### src/rtl/mips_pkg.sv
// mips_pkg: opcode, pc_sel and hazard-controller action encodings shared by the MIPS core.
`default_nettype none

package mips_pkg;

  localparam logic [5:0] OP_RTYPE = 6'b000000;
  localparam logic [5:0] OP_BEQ   = 6'b000100;
  localparam logic [5:0] OP_J     = 6'b000010;
  localparam logic [5:0] OP_LW    = 6'b100011;
  localparam logic [5:0] OP_SW    = 6'b101011;

  localparam logic [1:0] PC_SEL_SEQ    = 2'b00;
  localparam logic [1:0] PC_SEL_BRANCH = 2'b01;
  localparam logic [1:0] PC_SEL_JUMP   = 2'b10;

  typedef enum logic [1:0] {
    ST_RUN      = 2'b00,
    ST_STALL    = 2'b01,
    ST_FREEZE   = 2'b10,
    ST_REDIRECT = 2'b11
  } state_t;

  function automatic logic uses_rt(input logic [5:0] op);
    return (op == OP_RTYPE) || (op == OP_BEQ) || (op == OP_SW);
  endfunction

endpackage

`default_nettype wire

### src/rtl/hazard_detect.sv
// hazard_detect: combinational load-use / branch-operand hazard and redirect decode for ID.
`default_nettype none

module hazard_detect
  import mips_pkg::*;
(
  input  logic [5:0] id_opcode,
  input  logic [4:0] id_rs,
  input  logic [4:0] id_rt,
  input  logic       equal,
  input  logic       ex_RegWrite,
  input  logic       ex_memRead,
  input  logic       ex_regDst,
  input  logic [4:0] ex_rt,
  input  logic [4:0] ex_rd,
  input  logic       mem_RegWrite,
  input  logic [4:0] mem_writeReg,
  output logic       load_use,
  output logic       br_hazard,
  output logic       taken,
  output logic       is_jump
);

  logic       is_beq;
  logic       rt_used;
  logic [4:0] ex_dest;
  logic       ex_hits_rs, ex_hits_rt;
  logic       mem_hits_rs, mem_hits_rt;
  logic       lw_hits_rs, lw_hits_rt;

  assign is_beq  = (id_opcode == OP_BEQ);
  assign is_jump = (id_opcode == OP_J);
  assign rt_used = uses_rt(id_opcode);
  assign ex_dest = ex_regDst ? ex_rd : ex_rt;

  // $0 is hard-wired, so a zero register number can never create a dependency.
  assign ex_hits_rs  = (ex_dest != 5'd0) && (ex_dest == id_rs);
  assign ex_hits_rt  = (ex_dest != 5'd0) && (ex_dest == id_rt);
  assign mem_hits_rs = (mem_writeReg != 5'd0) && (mem_writeReg == id_rs);
  assign mem_hits_rt = (mem_writeReg != 5'd0) && (mem_writeReg == id_rt);
  assign lw_hits_rs  = (ex_rt != 5'd0) && (ex_rt == id_rs);
  assign lw_hits_rt  = (ex_rt != 5'd0) && (ex_rt == id_rt);

  assign load_use  = ex_memRead && (lw_hits_rs || (rt_used && lw_hits_rt));
  assign br_hazard = is_beq &&
                     ((ex_RegWrite && (ex_hits_rs || ex_hits_rt)) ||
                      (mem_RegWrite && (mem_hits_rs || mem_hits_rt)));
  assign taken     = is_beq && equal;

endmodule

`default_nettype wire

### src/rtl/hazard_ctrl.sv
// hazard_ctrl: per-cycle pipeline action select (freeze/stall/redirect/run), action state,
// stall-run watchdog and saturating stall/flush statistics.
`default_nettype none

module hazard_ctrl
  import mips_pkg::*;
#(
  parameter int ST_W      = 16,
  parameter int MAX_STALL = 2
) (
  input  logic            clk,
  input  logic            rst,
  input  logic [5:0]      id_opcode,
  input  logic [4:0]      id_rs,
  input  logic [4:0]      id_rt,
  input  logic            equal,
  input  logic            ex_RegWrite,
  input  logic            ex_memRead,
  input  logic            ex_regDst,
  input  logic [4:0]      ex_rt,
  input  logic [4:0]      ex_rd,
  input  logic            mem_RegWrite,
  input  logic            mem_memRead,
  input  logic [4:0]      mem_writeReg,
  input  logic            mem_busy,
  input  logic            clr_stats,
  output logic            pc_write,
  output logic            ifid_write,
  output logic            ifid_flush,
  output logic            pipe_write,
  output logic            idex_bubble,
  output logic [1:0]      pc_sel,
  output logic [1:0]      state,
  output logic [ST_W-1:0] stall_cnt,
  output logic [ST_W-1:0] flush_cnt,
  output logic            hazard_err
);

  logic   load_use, br_hazard, taken, is_jump;
  state_t action;
  state_t state_q;
  logic [1:0] run_q;
  logic       run_over;

  // Loads in MEM are already covered through mem_RegWrite/mem_writeReg.
  logic unused_mem_memread;
  assign unused_mem_memread = mem_memRead;

  hazard_detect u_detect (
    .id_opcode    (id_opcode),
    .id_rs        (id_rs),
    .id_rt        (id_rt),
    .equal        (equal),
    .ex_RegWrite  (ex_RegWrite),
    .ex_memRead   (ex_memRead),
    .ex_regDst    (ex_regDst),
    .ex_rt        (ex_rt),
    .ex_rd        (ex_rd),
    .mem_RegWrite (mem_RegWrite),
    .mem_writeReg (mem_writeReg),
    .load_use     (load_use),
    .br_hazard    (br_hazard),
    .taken        (taken),
    .is_jump      (is_jump)
  );

  always_comb begin
    action = ST_RUN;
    if (mem_busy)                    action = ST_FREEZE;
    else if (load_use || br_hazard)  action = ST_STALL;
    else if (taken || is_jump)       action = ST_REDIRECT;
  end

  // Enables are zero-latency; reset holds the whole pipeline still.
  always_comb begin
    pc_write    = 1'b0;
    ifid_write  = 1'b0;
    ifid_flush  = 1'b0;
    pipe_write  = 1'b0;
    idex_bubble = 1'b0;
    pc_sel      = PC_SEL_SEQ;
    if (rst) begin
      unique case (action)
        ST_FREEZE: ;
        ST_STALL: begin
          pipe_write  = 1'b1;
          idex_bubble = 1'b1;
        end
        ST_REDIRECT: begin
          pc_write   = 1'b1;
          ifid_write = 1'b1;
          pipe_write = 1'b1;
          ifid_flush = 1'b1;
          pc_sel     = taken ? PC_SEL_BRANCH : PC_SEL_JUMP;
        end
        default: begin
          pc_write   = 1'b1;
          ifid_write = 1'b1;
          pipe_write = 1'b1;
        end
      endcase
    end
  end

  assign run_over = (action == ST_STALL) && ((int'(run_q) + 1) > MAX_STALL);

  always_ff @(posedge clk or negedge rst) begin
    if (!rst) begin
      state_q    <= ST_RUN;
      run_q      <= 2'd0;
      stall_cnt  <= '0;
      flush_cnt  <= '0;
      hazard_err <= 1'b0;
    end else begin
      state_q <= action;

      case (action)
        ST_STALL:  if (run_q != 2'b11) run_q <= run_q + 2'd1;
        ST_FREEZE: run_q <= run_q;
        default:   run_q <= 2'd0;
      endcase

      if (clr_stats) begin
        stall_cnt  <= '0;
        flush_cnt  <= '0;
        hazard_err <= 1'b0;
      end else begin
        if (action == ST_STALL && stall_cnt != '1)    stall_cnt <= stall_cnt + 1'b1;
        if (action == ST_REDIRECT && flush_cnt != '1) flush_cnt <= flush_cnt + 1'b1;
        if (run_over) hazard_err <= 1'b1;
      end
    end
  end

  assign state = state_q;

endmodule

`default_nettype wire
### config.mk
export PLATFORM = ihp-sg13g2
export DESIGN_NAME = hazard_ctrl
export DESIGN_NICKNAME = d
export VERILOG_FILES = /design/src/rtl/mips_pkg.sv /design/src/rtl/hazard_detect.sv /design/src/rtl/hazard_ctrl.sv
export SDC_FILE = /design/constraint.sdc
export NUM_CORES = 1
export LEC_CHECK = 0
export ABC_AREA = 1
export BUFFER_PORTS_ARGS = -buffer_cell sg13g2_buf_4
export CAP_MARGIN = 40
export CORE_UTILIZATION = 45
export CTS_CLUSTER_SIZE = 7
export DETAILED_ROUTE_END_ITERATION = 10
export GPL_TIMING_DRIVEN = 0
export PLACE_DENSITY = 0.79
export SYNTH_ARGS = -nofsm -noshare
export SYNTH_HDL_FRONTEND = slang
export SYNTH_HIERARCHICAL = 1
export SYNTH_SLANG_ARGS = --single-unit
### constraint.sdc
create_clock -name clk -period 1.6 [get_ports clk]
set_input_delay 0.32 -clock clk [delete_from_list [all_inputs] [get_ports clk]]
set_output_delay 0.32 -clock clk [all_outputs]
set_load 0.005 [all_outputs]
==> out/metrics.yaml, run 1 <==
numCtsBuffers: 9
post-route-drc-count: 0
grt_pass1_wl_um: 22400
clockPowerShare: 0.232
netlist_instances: 400
crit_path_max_fanout: 4
clk_pin_slew_worst_paths_ns: 0.05
dp_hpwl_um: 9700
synth_seq_area_share: 0.367
core_area_sq_um: 10600
clkLatencyLatePin_ns: 0.23
synth_nets: 441
period_share: 1.10
fp.dieH_um: 140
final_cells: 594
hold_class: "in -> reg"
violations: "negative setup slack"
p_leak_nw: 250
drv_cap: 0
report.final.slew_viol_count: 0
grt_max_degree: 9
postCtsHoldBufs: 0
clkSinkCount: 37
power.density_nw_per_um2: 267
cts_tree: "built"
hold_viol: 0
worstHoldEndpoint: "state[0]"
synthFlopType: "dfrbpq_1"
wirelength_um: 14400
htreeDepth: 3
avgSynthCellArea_sq_um: 12.3
fill_cells: 496
combinationalPowerShare: 0.141
r2r-end: "flush_cnt[14]"
grt_pass1_vias: 3361
drive_gt1_frac: 0.374
crit-reg2reg-launch: "flush_cnt[0]"
antenna_found_initial: 0
worstMarginPinSlew_ns: 0.264
power.internal_mw: 1.65
outcome: "finished with violations"
critPathRequiredTime_ns: 1.28
skew_ns: 0.00883
tap_cells: 0
ff2ff_setup_slack_ns: -0.11
p_sw_mw: 0.394
clock_path_buffers: 2
gp_congestion: 0.536
yosysTopAreaCell: "dfrbpq_1"
grt_usage: 0.102
nets: 630
max-vdd-ir-drop_mv: 4.19
yosysWarningCount: 4
port_buffers: 80
rows: 27
synthesis.area_sq_um: 4940
whs_path_depth: 2
final-setup-viol-count: 36
drtPass1Iterations: 5
min_from: "mem_busy"
synth.most_common_cell: "nand2_1"
arrival_ns: 1.44
seqPwrFrac: 0.627
dr.first_iter.drc_count: 348
via_per_inst: 5.87
antenna_cells: 0
p_sw_frac: 0.193
io_pins: 83
start_util: 0.465
ys_ff_latch: 37
die_w_um: 140
netlist_top_cells_count: "nand2_1 (85), inv_1 (54), nand3_1 (45)"
min_period_ns: 1.76
rsz0062_at_grt: "yes"
synth_top_area_frac: 0.367
wire_per_inst_um: 24.3
dp.cells: 497
root_buffer: "buf_4"
dp_slack_ns: -0.648
setup_ws_ns: -0.160
relSlewSlack: 0.895
die-area_sq_um: 19500
rr_worst_depth: 15
overflow: 0
drv_fanout: 0
start_kind: "primary input"
netlist-cell-type-count: 27
syn_to_final_growth_pct: 55.1
routed-via-count: 3485
synth_area_leaders: "dfrbpq_1 (37%), nand2_1 (12%), nand3_1 (8.3%), nor2_1 (6.2%), inv_1 (6.0%)"
critPathKind: "in -> out"
ant_nets: 0
clock.fmax_mhz: 568
cp-end-kind: "primary output"
==> cell usage in the layout, fill, tap and decap left out, types with 13 or more instances in the layout <==
master / instances
buf_1: 90
buf_4: 89
dfrbpq_1: 29
inv_1: 52
nand2_1: 40
nand2_2: 62
nand3_1: 45
nand4_1: 17
nor2_1: 33
nor3_1: 13
nor3_2: 13
==> metal layers <==
metal	global-route usage	wire, um
Metal5	0	30
Metal4	0.00695	993
Metal3	0.131	5240
Metal2	0.290	8150
==> per-stage QoR <==
stage	power [mW]	area [sq um]	hold WS (ns)	TNS [ns]	util
after floorplan	1.40	4940	0.269	-0.174	-
after global placement	1.52	6110	0.293	-10.18	0.574
after detailed placement	1.53	6230	0.288	-17.20	0.586
after CTS	2.02	7300	0.217	-2.86	0.686
after global routing	2.12	7660	0.208	-8.15	0.721
final	2.04	7660	0.228	-3.36	0.721
==> critical path: stages <==
cell and delay (ns):
buf_16 0.06, nor4_2 0.15, inv_1 0.05, o21ai_1 0.15, nand4_1 0.16, a21oi_2 0.13, nor2_2 0.08, buf_1 0.08
nor2_2 0.07, inv_2 0.04, nor2_1 0.06, buf_4 0.10
==> power groups by stage <==
stage / clock network, mW / registers, mW / logic (mW)
global placement: 0 / 1.30 / 0.220
CTS: 0.482 / 1.28 / 0.264
finish: 0.474 / 1.28 / 0.289
detailed placement: 0 / 1.30 / 0.236
floorplan: 0 / 1.29 / 0.107
global route: 0.528 / 1.28 / 0.314
==> cell type report <==
| class | instances | area (sq um) | area share |
|---|---|---|---|
| Sequential cell | 37 | 1830 | 0.238 |
| Multi-Input combinational cell | 295 | 2960 | 0.387 |
| Clock inverter | 3 | 16.3 | 0.00213 |
| Clock buffer | 13 | 160 | 0.0208 |
| Inverter | 55 | 321 | 0.0419 |
| Buffer | 13 | 207 | 0.0270 |
| Timing Repair Buffer | 178 | 2170 | 0.283 |
==> logic make-up after synthesis <==
kind of cell	count (synthesis)	share of synthesized area
and+or+nand+nor	248	0.436
AOI/OAI and AO/OA	34	0.0679
xor gates and xnor gates	13	0.0382
buffers and inverters	68	0.0911
DFF	37	0.367
==> state kept, by name, indices dropped and copies added, names as in the netlist <==
name / count
hazard_err: 1
state: 2
stall_cnt: 16
run_q: 2
flush_cnt: 16
==> how the worst max path moves through the flow <==
stage | slack, ns | startpoint | cells after the start | endpoint
floorplan | -0.02 | stall_cnt[0] | 12 | stall_cnt[4]
global placement | -0.38 | ex_regDst | 18 | flush_cnt[5]
detailed placement | -0.65 | stall_cnt[0] | 14 | stall_cnt[4]
CTS | -0.13 | stall_cnt[0] | 15 | stall_cnt[13]
global route | -0.28 | id_opcode[5] | 12 | pc_sel[1]
finish | -0.16 | id_opcode[5] | 12 | idex_bubble
==> timing repair <==
item,in CTS,in global routing
setup endpoints to repair,40,40
gates resized for setup,54,69
gates cloned,0,0
setup buffers,93,27
pin swaps,26,32
No activity file was read; power rests on OpenSTA's default activity.
==> run 2: changes to the inputs <==
- CORE_UTILIZATION: 45 -> 30
- PLACE_DENSITY: 0.79 -> 0.59
==> run 2 against run 1 <==
Effect of this change:
- the flow still finishes with violations (negative setup slack)
- clock power about the same
- worst setup slack improved by 0.029 ns
- maximum frequency increased by 1.7%
- critical path depth increased by 4
- sequential power about the same
- clock skew decreased by 0.0060 ns
- non-clock buffer count decreased by 2
- critical endpoint is now pc_sel[1]
- hold slack got worse by 0.00057 ns
- register-to-register slack got worse by 0.02 ns
==> out/metrics.yaml, run 2 (synthesis gave the netlist of run 1 again) <==
layout_commonest_cell: "buf_1"
crit_path_max_fanout: 6  # +2
rsz0062_at_grt: "yes"
relSlewSlack: 0.901  # +0.00632
min_from: "mem_busy"
start_util: 0.310  # -0.154
min_period_ns: 1.73  # -0.0290 ns
layout_common_cells: "buf_1 (89), buf_4 (86), nand2_2 (58)"
hold_class: "in -> reg"
antenna_cells: 0  # unchanged
clkSinkCount: 37  # unchanged
numCtsBuffers: 9  # unchanged
crit_buf_inv: 3  # -2
nets: 628  # -0.32%
grt_pass1_vias: 3339  # -0.65%
dp_slack_ns: -0.681  # -0.0333 ns
clock.fmax_mhz: 578  # +1.7%
report.final.slew_viol_count: 0  # unchanged
crit-reg2reg-launch: "stall_cnt[1]"
postCtsHoldBufs: 0  # unchanged
postLayoutCoreUtil: 0.477  # -0.244
grt_max_degree: 9  # unchanged
tap_cells: 0  # unchanged
via_per_inst: 5.64  # -3.8%
drv_fanout: 0  # unchanged
cts_tree: "built"
die-area_sq_um: 26700  # +37%
period_share: 1.08  # -0.0181
critPathRequiredTime_ns: 1.28  # about the same
dp_hpwl_um: 9980  # +2.8%
clk_pin_slew_worst_paths_ns: 0.04  # about the same
wirelength_um: 14300  # -0.61%
seqPwrFrac: 0.627  # about the same
syn_to_final_growth_pct: 53.7
hold_viol: 0  # unchanged
max-vdd-ir-drop_mv: 6.33  # +51%
clockPowerShare: 0.234  # +0.002
clkLatencyLatePin_ns: 0.23  # about the same
htreeDepth: 3  # unchanged
overflow: 0  # unchanged
cp-end-kind: "primary output"
violations: "negative setup slack"
crit_chain: "buf_16 -> inv_8 -> nand2_2 -> nand2_2 -> nand2b_1 -> nand2_1 -> nor2_1 -> nand3_1 -> nand2_1 -> nand2_2 -> a21oi_2 -> nor2_2 -> o21ai_1 -> nor2b_1 -> nor2b_2 -> buf_8"
top_regs: "flush_cnt (16), stall_cnt (16)"
drtPass1Iterations: 4  # -1
critPathKind: "in -> out"
die_w_um: 163  # +17%
drv_cap: 0  # unchanged
max_stage_delay_ns: 0.15  # about the same
drive_gt1_frac: 0.355  # -0.0190
worstMarginPinSlew_ns: 0.249  # -0.0158 ns
setup_ws_ns: -0.131  # +0.0290 ns
final-setup-viol-count: 32  # -11%
fp.dieH_um: 163  # +17%
arrival_ns: 1.41  # -0.03 ns
core_area_sq_um: 15900  # +50%
startpoint: "ex_regDst"
post-route-drc-count: 0  # unchanged
skew_ns: 0.00281  # -0.00603 ns
start_kind: "primary input"
clock_path_buffers: 2  # unchanged
combinationalPowerShare: 0.140  # about the same
power.density_nw_per_um2: 269  # +0.82%
routed-via-count: 3341  # -4.1%
ant_nets: 0  # unchanged
critical_path.top_delay_family: "simple AND/OR/NAND/NOR gates"
critPathSlowestCell: "nor2b_2"
grt_usage: 0.0730  # -0.0287
outcome: "finished with violations"
io_pins: 83  # unchanged
total_power_mw: 2.04  # -0.11%
p_sw_mw: 0.389  # -1.2%
dr.first_iter.drc_count: 252  # -28%
gp_congestion: 0.602  # +12%
power.internal_mw: 1.65  # +0.15%
root_buffer: "buf_4"
grt_pass1_wl_um: 21900  # -2.3%
port_buffers: 80  # unchanged
cp_common_cell: "nand2_2"
p_sw_frac: 0.191  # -0.00220
wire_per_inst_um: 24.2  # -0.27%
p_leak_nw: 569  # +130%
antenna_found_initial: 0  # unchanged
rows: 33  # +22%
-- run 2: metrics by stage --
| step | TNS (ns) | hold WS, ns | cell area [sq um] | instances |
|---|---|---|---|---|
| after global placement | -11.33 | 0.276 | 6110 | 480 |
| final | -2.77 | 0.227 | 7590 | 592 |
| after global routing | -7.51 | 0.206 | 7590 | 592 |
| after floorplan | -0.174 | 0.269 | 4940 | 400 |
| after detailed placement | -18.49 | 0.279 | 6230 | 497 |
| after CTS | -3.03 | 0.220 | 7380 | 596 |
-- run 2: layout make-up --
class	instances	area, sq um
Inverter	55	318
Fill cell	990	8340
Clock buffer	13	160
Clock inverter	3	16.3
Timing Repair Buffer	176	2180
Sequential cell	37	1830
Multi-Input combinational cell	295	2920
Buffer	13	171
-- run 2: timing repair --
action / 4_1_cts / 5_1_grt
setup endpoints to repair: 41 / 40
pin swaps: 30 / 23
gates resized for setup: 63 / 49
setup buffers: 97 / 6
-- run 2: layer usage --
layer	part of all wire	vias to the layer above	wire length, um	track usage
Metal2	0.53	1504	7560	0.185
Metal3	0.44	107	6290	0.112
Metal1	-	1724	-	-
Metal4	0.031	6	447	0.00361
Metal5	0.0024	-	34	0
-- run 2: worst register-to-register path, delay by kind of cell (launching register included) --
| family | cells | stage delay, ns |
|---|---|---|
| buffers and inverters | 4 | 0.37 |
| AND/OR/NAND/NOR | 11 | 1.05 |
| flip-flops | 1 | 0.20 |
-- run 2: final timing paths --
path	to	slack, ns	depth (start not counted)
worst max-delay path	pc_sel[1]	-0.13	16
worst min-delay path	state[0]	0.23	2
worst max register to register	stall_cnt[12]	-0.13	15
worst min register to register	hazard_err	0.29	2
max in group asynchronous	flush_cnt[15]	0.78	3
min in group asynchronous	stall_cnt[9]	0.30	1
-- run 2: power groups by stage --
stage	registers, mW	clock network [mW]	logic, mW
after CTS	1.28	0.485	0.268
after global placement	1.30	0	0.224
after global routing	1.28	0.526	0.311
after floorplan	1.29	0	0.107
after detailed placement	1.30	0	0.236
final	1.28	0.477	0.285
==> run 3: changes to the inputs <==
- CTS_BUF_LIST: not set -> sg13g2_buf_4 sg13g2_buf_8
==> run 3 against run 2 <==
Effect of this change:
- the flow still finishes with violations (negative setup slack)
- global-route usage is essentially flat
- maximum frequency about the same
- worst setup slack better by 0.00065 ns
- largest power group unchanged
- combinational power about the same
- die area is the same
==> out/metrics.yaml, run 3 (synthesis gave the netlist of run 1 again) <==
routed-via-count: 3355  # +0.42%
outcome: "finished with violations"
start_util: 0.310  # unchanged
hold_viol: 0  # unchanged
drtPass1Iterations: 4  # unchanged
dp_slack_ns: -0.681  # unchanged
wirelength_um: 14200  # -0.68%
critPathKind: "in -> out"
clock.fmax_mhz: 578  # about the same
die_w_um: 163  # unchanged
dpl-instance-area_sq_um: 6230  # unchanged
period_share: 1.08  # about the same
drv_fanout: 0  # unchanged
cts_tree: "built"
antenna_found_initial: 0  # unchanged
min_period_ns: 1.73  # -0.000652 ns
gp_congestion: 0.602  # unchanged
ant_nets: 0  # unchanged
clock_path_buffers: 2  # unchanged
layout_common_cells: "buf_4 (86), buf_1 (84), inv_1 (58)"
setup_ws_ns: -0.130  # +0.000652 ns
via_per_inst: 5.68  # +0.59%
layout_commonest_cell: "buf_4"
grt_max_degree: 9  # unchanged
htreeDepth: 3  # unchanged
relSlewSlack: 0.903  # +0.00225
root_buffer: "buf_4"
critPathRequiredTime_ns: 1.28  # about the same
power.density_nw_per_um2: 267  # -0.85%
fp.dieH_um: 163  # unchanged
skew_ns: 0.00426  # +0.00145 ns
rsz0062_at_grt: "yes"
final_design_area_no_fill_sq_um: 7570  # -0.24%
clkLatencyLatePin_ns: 0.23  # about the same
setup_tns_ns: -2.74  # +0.0369 ns
top_regs: "flush_cnt (16), stall_cnt (16)"
antenna_cells: 0  # unchanged
holdWs_ns: 0.225  # -0.00180 ns
overflow: 0  # unchanged
p_leak_nw: 570  # +0.13%
post-route-drc-count: 0  # unchanged
dp_hpwl_um: 9980  # unchanged
rows: 33  # unchanged
io_pins: 83  # unchanged
crit_path_max_fanout: 6  # unchanged
core_area_sq_um: 15900  # unchanged
arrival_ns: 1.41  # about the same
syn_to_final_growth_pct: 53.3
wire_per_inst_um: 24.1  # -0.52%
postLayoutCoreUtil: 0.476  # -0.00114
die-area_sq_um: 26700  # unchanged
dr.first_iter.drc_count: 212  # -16%
postCtsHoldBufs: 0  # unchanged
worstMarginPinSlew_ns: 0.243  # -0.00564 ns
tap_cells: 0  # unchanged
hold_class: "in -> reg"
report.final.slew_viol_count: 0  # unchanged
start_kind: "primary input"
violations: "negative setup slack"
clkSinkCount: 37  # unchanged
drive_gt1_frac: 0.354  # -0.00109
clk_pin_slew_worst_paths_ns: 0.04  # about the same
nets: 627  # -0.16%
max-vdd-ir-drop_mv: 3.99  # -37%
final-setup-viol-count: 31  # -3.1%
port_buffers: 80  # unchanged
grt_usage: 0.0729  # about the same
cp-end-kind: "primary output"
numCtsBuffers: 9  # unchanged
drv_cap: 0  # unchanged
grt_pass1_vias: 3338  # -0.030%
grt_pass1_wl_um: 21900  # about the same
-- run 3: timing repair --
action | CTS | global route
gates resized for setup | 64 | 47
setup endpoints to repair | 41 | 40
pin swaps | 30 | 23
setup buffers | 97 | 6
-- run 3: power by group --
group	switching, mW	internal, mW
combinational	0.146	0.139
clock	0.236	0.219
sequential	0.00589	1.27
-- run 3: routing by layer --
metal / vias to the layer above / wire, um / track usage
Metal5: - / 31 / 0
Metal4: 6 / 528 / 0.00395
Metal3: 115 / 6260 / 0.112
Metal2: 1511 / 7410 / 0.184
Metal1: 1723 / - / -
-- run 3: final timing paths --
kind,startpoint,endpoint,slack (ns),depth (start not counted)
min in group asynchronous,rst,stall_cnt[9],0.29,1
max,ex_regDst,pc_sel[1],-0.13,16
min,mem_busy,state[0],0.23,2
min reg2reg,hazard_err,hazard_err,0.29,2
max in group asynchronous,rst,flush_cnt[15],0.79,3
max reg2reg,stall_cnt[1],stall_cnt[12],-0.13,15
-- run 3: per-stage QoR --
stage,power [mW],cells
after floorplan,1.40,400
after global placement,1.52,480
after detailed placement,1.53,497
after CTS,2.01,596
after global routing,2.10,591
final,2.02,591
-- run 3: final cells by class --
| cell class | count | area, sq um |
|---|---|---|
| clock inverters | 7 | 38.1 |
| flip-flops and latches | 37 | 1830 |
| inverters | 55 | 318 |
| plain buffers | 13 | 171 |
| multi-input cells | 295 | 2920 |
| repair buffers | 175 | 2170 |
| clock buffers | 9 | 131 |
| fillers | 991 | 8350 |
-- run 3: critical path: stages --
cell and delay (ns):
buf_16 0.06, inv_8 0.03, nand2_2 0.06, nand2_2 0.06
nand2b_1 0.06, nand2_1 0.05, nor2_1 0.04, nand3_1 0.04
nand2_1 0.06, nand2_2 0.05, a21oi_2 0.06, nor2_2 0.10
o21ai_1 0.08, nor2b_1 0.11, nor2b_2 0.15, buf_8 0.08
